File: src/rtl/alu_seq.sv
// Multi-cycle ALU: single-cycle arithmetic/logic/shift ops plus shift-add multiply and
// restoring divide/modulo, with a ready/done handshake, abort and accumulator chaining.
module alu_seq #(
    parameter int W  = 16,
    parameter int SH = $clog2(W)
) (
    input  logic         clk,
    input  logic         reset,
    input  logic [5:0]   op_code,
    input  logic [W-1:0] val,
    input  logic [W-1:0] reg0,
    input  logic         move,
    input  logic         store,
    input  logic         abort,
    output logic         ALU_ready,
    output logic         ALU_done,
    output logic [3:0]   ALU_flags,
    output logic [W-1:0] rez,
    output logic [W-1:0] rez_hi
);
    localparam logic [2:0] S_IDLE = 3'd0, S_EXEC = 3'd1, S_MULT = 3'd2,
                           S_DIVD = 3'd3, S_DONE = 3'd4;

    localparam logic [5:0] OP_ADD = 6'b001010, OP_SUB = 6'b001011, OP_LSR = 6'b001100,
                           OP_LSL = 6'b001101, OP_RSR = 6'b001110, OP_RSL = 6'b001111,
                           OP_AND = 6'b010100, OP_OR  = 6'b010101, OP_XOR = 6'b010110,
                           OP_NOT = 6'b010111, OP_CMP = 6'b011000, OP_TST = 6'b011001,
                           OP_INC = 6'b011010, OP_DEC = 6'b011011, OP_MUL = 6'b011100,
                           OP_DIV = 6'b011101, OP_MOD = 6'b011110;

    localparam int          CW   = SH + 1;
    localparam logic [SH:0] W_SH = (SH+1)'(W);

    logic [2:0]    state_reg;
    logic [5:0]    op_reg;
    logic [W-1:0]  a_reg, b_reg;
    logic [CW-1:0] cnt_reg;
    logic [W-1:0]  hi_reg, lo_reg;   // MUL: product halves; DIV: remainder / quotient

    logic [W-1:0]  arith_b;
    logic [W:0]    add_ext, sub_ext, lsr_ext, lsl_ext;
    logic [W-1:0]  rot_r, rot_l;
    logic [SH-1:0] sh_amt;
    logic [SH:0]   rot_back;
    logic [W:0]    mul_sum;
    logic [W:0]    div_shift;
    logic [W+1:0]  div_diff;
    logic          div_borrow;

    logic [W-1:0]  alu_r;
    logic          alu_c, alu_v, alu_valid, alu_wr;

    assign ALU_ready = (state_reg == S_IDLE);

    assign arith_b  = (op_reg == OP_INC || op_reg == OP_DEC) ? W'(1) : b_reg;
    assign add_ext  = {1'b0, a_reg} + {1'b0, arith_b};
    assign sub_ext  = {1'b0, a_reg} - {1'b0, arith_b};
    assign sh_amt   = b_reg[SH-1:0];
    // Extra bit on the shifted-out side captures the last bit lost (0 for a zero shift).
    assign lsr_ext  = {a_reg, 1'b0} >> sh_amt;
    assign lsl_ext  = {1'b0, a_reg} << sh_amt;
    assign rot_back = W_SH - {1'b0, sh_amt};
    assign rot_r    = (a_reg >> sh_amt) | (a_reg << rot_back);
    assign rot_l    = (a_reg << sh_amt) | (a_reg >> rot_back);

    assign mul_sum    = {1'b0, hi_reg} + (lo_reg[0] ? {1'b0, a_reg} : '0);
    assign div_shift  = {hi_reg, lo_reg[W-1]};
    assign div_diff   = {1'b0, div_shift} - {2'b00, b_reg};
    assign div_borrow = div_diff[W+1];

    always_comb begin
        alu_r     = '0;
        alu_c     = 1'b0;
        alu_v     = 1'b0;
        alu_valid = 1'b1;
        alu_wr    = 1'b1;
        case (op_reg)
            OP_ADD, OP_INC: begin
                alu_r = add_ext[W-1:0];
                alu_c = add_ext[W];
                alu_v = (a_reg[W-1] == arith_b[W-1]) && (add_ext[W-1] != a_reg[W-1]);
            end
            OP_SUB, OP_DEC, OP_CMP: begin
                alu_r  = sub_ext[W-1:0];
                alu_c  = sub_ext[W];
                alu_v  = (a_reg[W-1] != arith_b[W-1]) && (sub_ext[W-1] != a_reg[W-1]);
                alu_wr = (op_reg != OP_CMP);
            end
            OP_LSR: begin
                alu_r = lsr_ext[W:1];
                alu_c = lsr_ext[0];
            end
            OP_LSL: begin
                alu_r = lsl_ext[W-1:0];
                alu_c = lsl_ext[W];
            end
            OP_RSR: begin
                alu_r = rot_r;
                alu_c = (sh_amt != '0) && rot_r[W-1];
            end
            OP_RSL: begin
                alu_r = rot_l;
                alu_c = (sh_amt != '0) && rot_l[0];
            end
            OP_AND: alu_r = a_reg & b_reg;
            OP_OR:  alu_r = a_reg | b_reg;
            OP_XOR: alu_r = a_reg ^ b_reg;
            OP_NOT: alu_r = ~a_reg;
            OP_TST: begin
                alu_r  = a_reg & b_reg;
                alu_wr = 1'b0;
            end
            default: begin
                alu_valid = 1'b0;
                alu_wr    = 1'b0;
            end
        endcase
    end

    always_ff @(posedge clk or negedge reset) begin
        if (!reset) begin
            state_reg <= S_IDLE;
            op_reg    <= '0;
            a_reg     <= '0;
            b_reg     <= '0;
            cnt_reg   <= '0;
            hi_reg    <= '0;
            lo_reg    <= '0;
            ALU_done  <= 1'b0;
            ALU_flags <= '0;
            rez       <= '0;
            rez_hi    <= '0;
        end else begin
            ALU_done <= 1'b0;
            case (state_reg)
                S_IDLE: if (move) begin
                    op_reg  <= op_code;
                    a_reg   <= store ? rez : reg0;
                    b_reg   <= val;
                    cnt_reg <= '0;
                    hi_reg  <= '0;
                    if (op_code == OP_MUL) begin
                        lo_reg    <= val;
                        state_reg <= S_MULT;
                    end else if (op_code == OP_DIV || op_code == OP_MOD) begin
                        lo_reg    <= store ? rez : reg0;
                        state_reg <= S_DIVD;
                    end else begin
                        state_reg <= S_EXEC;
                    end
                end
                S_EXEC: state_reg <= S_DONE;
                S_MULT: begin
                    if (abort) begin
                        state_reg <= S_IDLE;
                    end else if (cnt_reg == CW'(W)) begin
                        state_reg <= S_DONE;
                    end else begin
                        hi_reg  <= mul_sum[W:1];
                        lo_reg  <= {mul_sum[0], lo_reg[W-1:1]};
                        cnt_reg <= cnt_reg + 1'b1;
                    end
                end
                S_DIVD: begin
                    if (abort) begin
                        state_reg <= S_IDLE;
                    end else if (cnt_reg == CW'(W)) begin
                        state_reg <= S_DONE;
                    end else begin
                        hi_reg  <= div_borrow ? div_shift[W-1:0] : div_diff[W-1:0];
                        lo_reg  <= {lo_reg[W-2:0], ~div_borrow};
                        cnt_reg <= cnt_reg + 1'b1;
                    end
                end
                S_DONE: begin
                    state_reg <= S_IDLE;
                    ALU_done  <= 1'b1;
                    if (op_reg == OP_MUL) begin
                        rez       <= lo_reg;
                        rez_hi    <= hi_reg;
                        ALU_flags <= {hi_reg != '0, hi_reg != '0, lo_reg[W-1], lo_reg == '0};
                    end else if (op_reg == OP_DIV) begin
                        rez       <= lo_reg;
                        rez_hi    <= hi_reg;
                        ALU_flags <= {b_reg == '0, 1'b0, lo_reg[W-1], lo_reg == '0};
                    end else if (op_reg == OP_MOD) begin
                        rez       <= hi_reg;
                        rez_hi    <= lo_reg;
                        ALU_flags <= {b_reg == '0, 1'b0, hi_reg[W-1], hi_reg == '0};
                    end else if (alu_valid) begin
                        ALU_flags <= {alu_v, alu_c, alu_r[W-1], alu_r == '0};
                        if (alu_wr) begin
                            rez <= alu_r;
                        end
                    end
                end
                default: state_reg <= S_IDLE;
            endcase
        end
    end
endmodule

File: config.mk
export PLATFORM = asap7
export DESIGN_NAME = alu_seq
export DESIGN_NICKNAME = d
export VERILOG_FILES = /design/src/rtl/alu_seq.sv
export SDC_FILE = /design/constraint.sdc
export NUM_CORES = 1
export LEC_CHECK = 0
export BUFFER_PORTS_ARGS = -buffer_cell BUFx2_ASAP7_75t_R
export CORE_MARGIN = 1
export CORE_UTILIZATION = 63
export CORNER = BC
export DETAILED_ROUTE_END_ITERATION = 16
export HOLD_SLACK_MARGIN = 10.0
export PLACE_DENSITY_LB_ADDON = 0.08
export SETUP_SLACK_MARGIN = 15.0
export SLEW_MARGIN = 0
export SYNTH_ARGS = -nofsm -noshare
export SYNTH_HDL_FRONTEND = slang
export SYNTH_SLANG_ARGS = --single-unit
File: constraint.sdc
# times in ps, capacitances in fF
create_clock -name clk -period 750 [get_ports clk]
set_input_delay 112.5 -clock clk [delete_from_list [all_inputs] [get_ports clk]]
set_output_delay 112.5 -clock clk [all_outputs]
set_load 5 [all_outputs]
# After elaboration in Yosys (flattened, before gate mapping)
# Index checks and enable logic that the tools add are counted.
dict set report totals {
  word_cells 147
  ff_bits 115
  out_inout_bits 38
  input_bits 43
}
dict set report op_classes {
  reduce_logical 32
  n_mux 46
  add_sub_neg 6
  n_bitwise 7
  eq_ne 39
  shifts 6
}
# cell count
set ops {}
lappend ops {{$mux W16} 24}
lappend ops {{$pmux W16 S10} 1}
lappend ops {{$pmux W16 S3} 2}
lappend ops {{$eq A6 B5 Y1 const B} 14}
lappend ops {{$logic_not A16 Y1} 4}
lappend ops {{$or A16 B16 Y16} 3}
lappend ops {{$eq A6 B4 Y1 const B} 6}
lappend ops {{$add A16 B16 Y17} 2}
lappend ops {{$sub A17 B16 Y18} 1}
lappend ops {{$shl A16 B4 Y17} 1}
lappend ops {{$shr A17 B4 Y17} 1}
lappend ops {{$sub A16 B16 Y17} 1}
lappend ops {{$and A16 B16 Y16} 1}
lappend ops {{$mux W4} 4}
lappend ops {{$not A16 Y16} 1}
lappend ops {{$reduce_bool A16 Y1} 1}
lappend ops {{$shl A16 B4 Y16} 1}
lappend ops {{$shl A16 B5 Y16} 1}
lappend ops {{$shr A16 B4 Y16} 1}
lappend ops {{$shr A16 B5 Y16} 1}
lappend ops {{$xor A16 B16 Y16} 1}
lappend ops {{$mux W5} 3}
lappend ops {{$ne A2 B2 Y1 const B} 7}
lappend ops {{$reduce_or A14 Y1} 1}
lappend ops {{32 further kinds} 53}

# Depth between registers and ports, before layout
dict set report depth {
  ltp_word 11
  depth_mapped 26
  ltp_nobuf 23
}

# Least setup slack after synthesis
# Ideal clock, no wire load.
dict set report synth_path {
  path_kind {register to register}
  from {register b_reg[0]}
  to {register hi_reg[10]}
  path_stages_with_launch 27
  setup_slack_ps 207.7
  setup_time_ps 15.1
  t_arrival_ps 527.2
  t_required_ps 734.9
  synth_period_minus_slack_ps 542.3
  n_path_buf 4
  cell_sequence {DFFASRHQNx1 BUFx4f INVx1 BUFx3 BUFx3 AND2x2 FAx1 INVx1 FAx1 INVx1 FAx1 INVx1 FAx1 INVx1 MAJx2 MAJx2 OA21x2 OA211x2 OR5x1 AND5x1 OR3x1 AOI21x1 BUFx2 AND2x2 XNOR2x2 OA211x2 AOI21x1}
}
dict set report synth_between {
  elab_chain_len 5
}
# item line_no
set synth_rtl {}
lappend synth_rtl {{start, declared} 36} ;# logic [W-1:0] a_reg, b_reg;
lappend synth_rtl {{start signal, assigned} 139} ;# b_reg <= val;
lappend synth_rtl {{$sub A17 B16 Y18} 68} ;# assign div_diff = {1'b0, div_shift} - {2'b00, b_reg};
lappend synth_rtl {{$mux W16} 170} ;# hi_reg <= div_borrow ? div_shift[W-1:0] : div_diff[W-1:0];
lappend synth_rtl {{$mux W16} 167} ;# end else if (cnt_reg == CW'(W)) begin
lappend synth_rtl {{$mux W16} 165} ;# if (abort) begin
lappend synth_rtl {{$pmux W16 S3} 135} ;# case (state_reg)
lappend synth_rtl {{end signal, assigned} 159} ;# hi_reg <= mul_sum[W:1];
lappend synth_rtl {{end signal, assigned} 170}
lappend synth_rtl {{end, declared} 38} ;# logic [W-1:0] hi_reg, lo_reg;
# Every way passes these cells. The select of a mux whose other input is x is not followed.
# A chain may end at the register's enable or synchronous reset.

# Final worst setup path
dict set report layout_path {
  from {register b_reg[0]}
  to {register hi_reg[9]}
}
# Same word-level chain as after synthesis.

==> summary.txt <==
Global route
  – Gr usage total: approximately 17%
  – Largest net degree at the start of global routing: 67
  – GR Overflow Total: 0
  – Vias in the first global route: 15,500
  – First-pass GRT wire length: 8.84 mm

Clocking
  – Post-CTS resize count: 0
  – CTS clk-pin slew, worst paths: roughly 12 ps
  – Root Driver: BUFx4
  – Max clock buf depth: 2
  – Setup repair bufs after CTS: 0
  – CTS tree: done
  – Num CTS Buffers: 17
  – H-tree levels: 4
  – Clk sinks: between 100 and 150
  – Worst skew pair latency: 65 ps
  – # hold bufs at CTS: 0

STA
  – Sum Neg Setup Slack: 0 ps
  – Final setup vio count: 0
  – Min Tclk post-route: 574 ps
  – Fmax: 1740 MHz
  – Post-route clock period utilization: between 70% and 80%
  – Slew of the pin with the lowest slew margin: 218 ps
  – Final hold violation count: 0
  – Worst rel slew slack: approximately a third
  – Slew Limit Fails: 0
  – Clock skew: between 5 and 6 ps
  – RSZ-0062 raised after global routing: no

Die
  – Die Y: between 20 and 25 um
  – Num rows: 67
  – Die span in x: between 20 and 25 um
  – Die ar.: a little over 400 um^2
  – Ports: between 80 and 90
  – Core area: about 330 um^2
  – Initial Utilization: 63.4%

Detailed routing
  – Drt first pass iters: 4
  – Post-route ant nets: 0
  – DRT iter0 DRCs: around 570
  – WL/cell: about 3.0 um
  – Aggregate routed wire length: 6.01 mm
  – DRC viols: 0
  – Vias: ~18,000
  – Drt via density: 9.13

Critical path
  – Worst r2r src: b_reg[0]$_DFFE_PN0P_
  – CP arrival: 621 ps
  – Critical path capture point type: flop
  – CP max FO: 22
  – Reg-to-reg setup timing slack: around 180 ps
  – Critical Path Start Type: flop
  – Max stage delay on crit path: between 70 and 80 ps
  – Slowest-stage cell, CP: DFFASRHQNx1
  – CP Data Required Time: approximately 800 ps
  – Top Family by Delay on Critical Path: simple AND/OR/NAND/NOR gates
  – Most frequent CP cell: INVx1
  – Critical path type: reg -> reg
  – Critical path origin: b_reg[0]$_DFFE_PN0P_
  – Buf+Inv Stages, Crit Path: 5
  – Worst-path cell chain: INVx1 -> AND2x2 -> FAx1 -> INVx1 -> FAx1 -> INVx1 -> FAx1 -> INVx1 -> FAx1 -> INVx1 -> MAJx2 -> MAJx2 -> OA21x2 -> OA211x2 -> OR5x1 -> AND5x1 -> OR3x1 -> AOI21x1 -> AND2x2 -> XNOR2x2 -> OA211x2 -> AOI21x1

Synth
  – Distinct cells, synth: 48
  – Async SR Flop Fraction: 100%
  – Leading area contributor after synthesis: DFFASRHQNx1
  – Mapped Cells: around 1,800
  – Synth Cell Area: between 200 and 250 um^2
  – Top FF cell, synth: DFFASRHQNx1
  – YS warnings: 1
  – Share of the synthesized area in the top cell type: between 20% and 30%
  – Syn Area/Cell: 0.116 um^2
  – Dominant cells by area after synthesis: DFFASRHQNx1 21%, AO21x1 9.9%, OA21x2 6.5%
  – Sequential area share after synthesis: approximately a fifth
  – Seq cells post-synth: ~120

Place
  – PortBufs: 80
  – Placer Congestion: about 0.67
  – Placed Area: between 200 and 250 um^2
  – Final HPWL DP: 4.45 mm

Outcome
  – Outcome: finished, final reports clean

Power and ir drop
  – Worst vdd ir: 4.55 mV
  – PwrDens: between 15,000 and 20,000 nW/um^2
  – Share of power burned in registers: between 10% and 20%
  – Clock share of power: 6.8%
  – Total power draw: approximately 0.004 W
  – Leak: between 100 and 150 nW
  – Gate power share: 75.6%
  – Switch Pwr: around 0.0018 W
  – Internal power: around 0.0020 W
  – Sw frac: a little under half

Final layout
  – Post-layout util: ~66%
  – Fraction of layout cells with a size suffix above 1: between 30% and 40%
  – Finished layout cell area: ~220 um^2
  – Fillers: roughly 1,900
  – Fin nets: between 1,500 and 2,000
  – Antenna cells: 0
  – Commonest non-fill, non-tap cell in the layout: AO21x1
  – Most frequent cells in the layout: 235 x AO21x1, 133 x OA21x2, 126 x INVx1
  – Area Growth Syn to Fin: 4.13%
  – Register area: approximately 44 um^2
  – Multi-input logic area: approximately 150 um^2

Hold path
  – Hold/Removal Path Class: reg -> reg
  – Hold Startpoint: ALU_flags[3]$_DFFE_PN0P_

Flow run
  – Max Cap Viol: 0
[worst reg2reg max path: stages (launching register included)]
cell,delay [ps]
DFFASRHQNx1,77
INVx1,17
AND2x2,21
FAx1,16
INVx1,14
FAx1,17
INVx1,14
FAx1,17
INVx1,14
FAx1,18
INVx1,19
MAJx2,24
MAJx2,24
OA21x2,16
OA211x2,22
OR5x1,37
AND5x1,21
OR3x1,25
AOI21x1,58
AND2x2,31
XNOR2x2,24
OA211x2,23
AOI21x1,10
[area by class of cell]
type	count	area share, %
clock inverter	13	0.659
tie	115	2.32
tap	134	1.80
multi-input combinational	1387	67.4
clock buffer	19	1.67
inverter	129	2.62
timing repair buffer	96	3.36
sequential	115	20.1
[power groups by stage]
stage	sequential, W	combinational, W	clock (W)
after floorplan	0.000477	0.00280	0
after global placement	0.000677	0.00286	0
after detailed placement	0.000679	0.00288	0
after CTS	0.000676	0.00289	0.000263
after global routing	0.000691	0.00301	0.000272
final	0.000684	0.00294	0.000264
[through the flow]
stage | hold slack (ps) | setup WS, ps | instances
after global placement | 39.5 | 192 | 1976
after floorplan | 37.2 | 208 | 1913
after detailed placement | 39.8 | 187 | 1976
after global routing | 42.2 | 163 | 2008
after CTS | 40.0 | 183 | 2008
final | 40.1 | 176 | 2008
[final timing paths]
kind	endpoint	cells after the start
setup / recovery	hi_reg[9]$_DFFE_PN0P_	22
hold / removal	ALU_flags[3]$_DFFE_PN0P_	1
setup reg to reg	hi_reg[9]$_DFFE_PN0P_	22
hold reg to reg	ALU_flags[3]$_DFFE_PN0P_	1
max in group asynchronous	b_reg[10]$_DFFE_PN0P_	2
min in group asynchronous	cnt_reg[2]$_DFFE_PN0P_	1
[layer usage]
| layer | wire length [um] | up-vias | share of wire (%) | track usage (%) |
|---|---|---|---|---|
| M7 | 0 | - | 0 | 0 |
| M6 | 14 | 0 | 0.23 | 0 |
| M5 | 130 | 22 | 2.2 | 2.94 |
| M4 | 1160 | 161 | 19 | 6.74 |
| M3 | 2840 | 1955 | 47 | 34.1 |
| M2 | 1870 | 9766 | 31 | 41.3 |
| M1 | - | 6427 | - | - |
[synthesized netlist by cell type, types with 2 or more instances]
cell	count
NOR2x1	76
OA22x2	11
AO32x1	26
BUFx6f	3
AND5x1	8
AO31x2	2
AND3x1	83
NOR3x1	3
AND4x2	2
OR5x1	8
AOI211x1	7
AO22x1	14
NAND2x1	114
XNOR2x2	69
OAI21x1	27
MAJx2	21
AND2x2	100
AOI221x1	5
OR4x1	10
OR2x2	62
AO221x1	31
AOI22x1	14
FAx1	9
OAI22x1	14
AO21x1	235
OA211x2	111
INVx2	3
AO222x2	3
INVx1	126
BUFx2	150
DFFASRHQNx1	115
OA31x2	3
OA21x2	133
BUFx3	13
AND4x1	25
XOR2x2	10
OR3x1	91
AOI21x1	50
XNOR2x1	3
[kinds of logic after synthesis]
logic type               share of synthesized area [%]
buffers and inverters                             8.80
adder cells (fa/ha/maj)                           2.21
flip-flops                                        21.0
XOR/XNOR                                          6.34
AND/OR/NAND/NOR                                   25.3
AO/OA/AOI/OAI                                     36.4
other                                           0.0210
(Power assumes the default switching activity.)
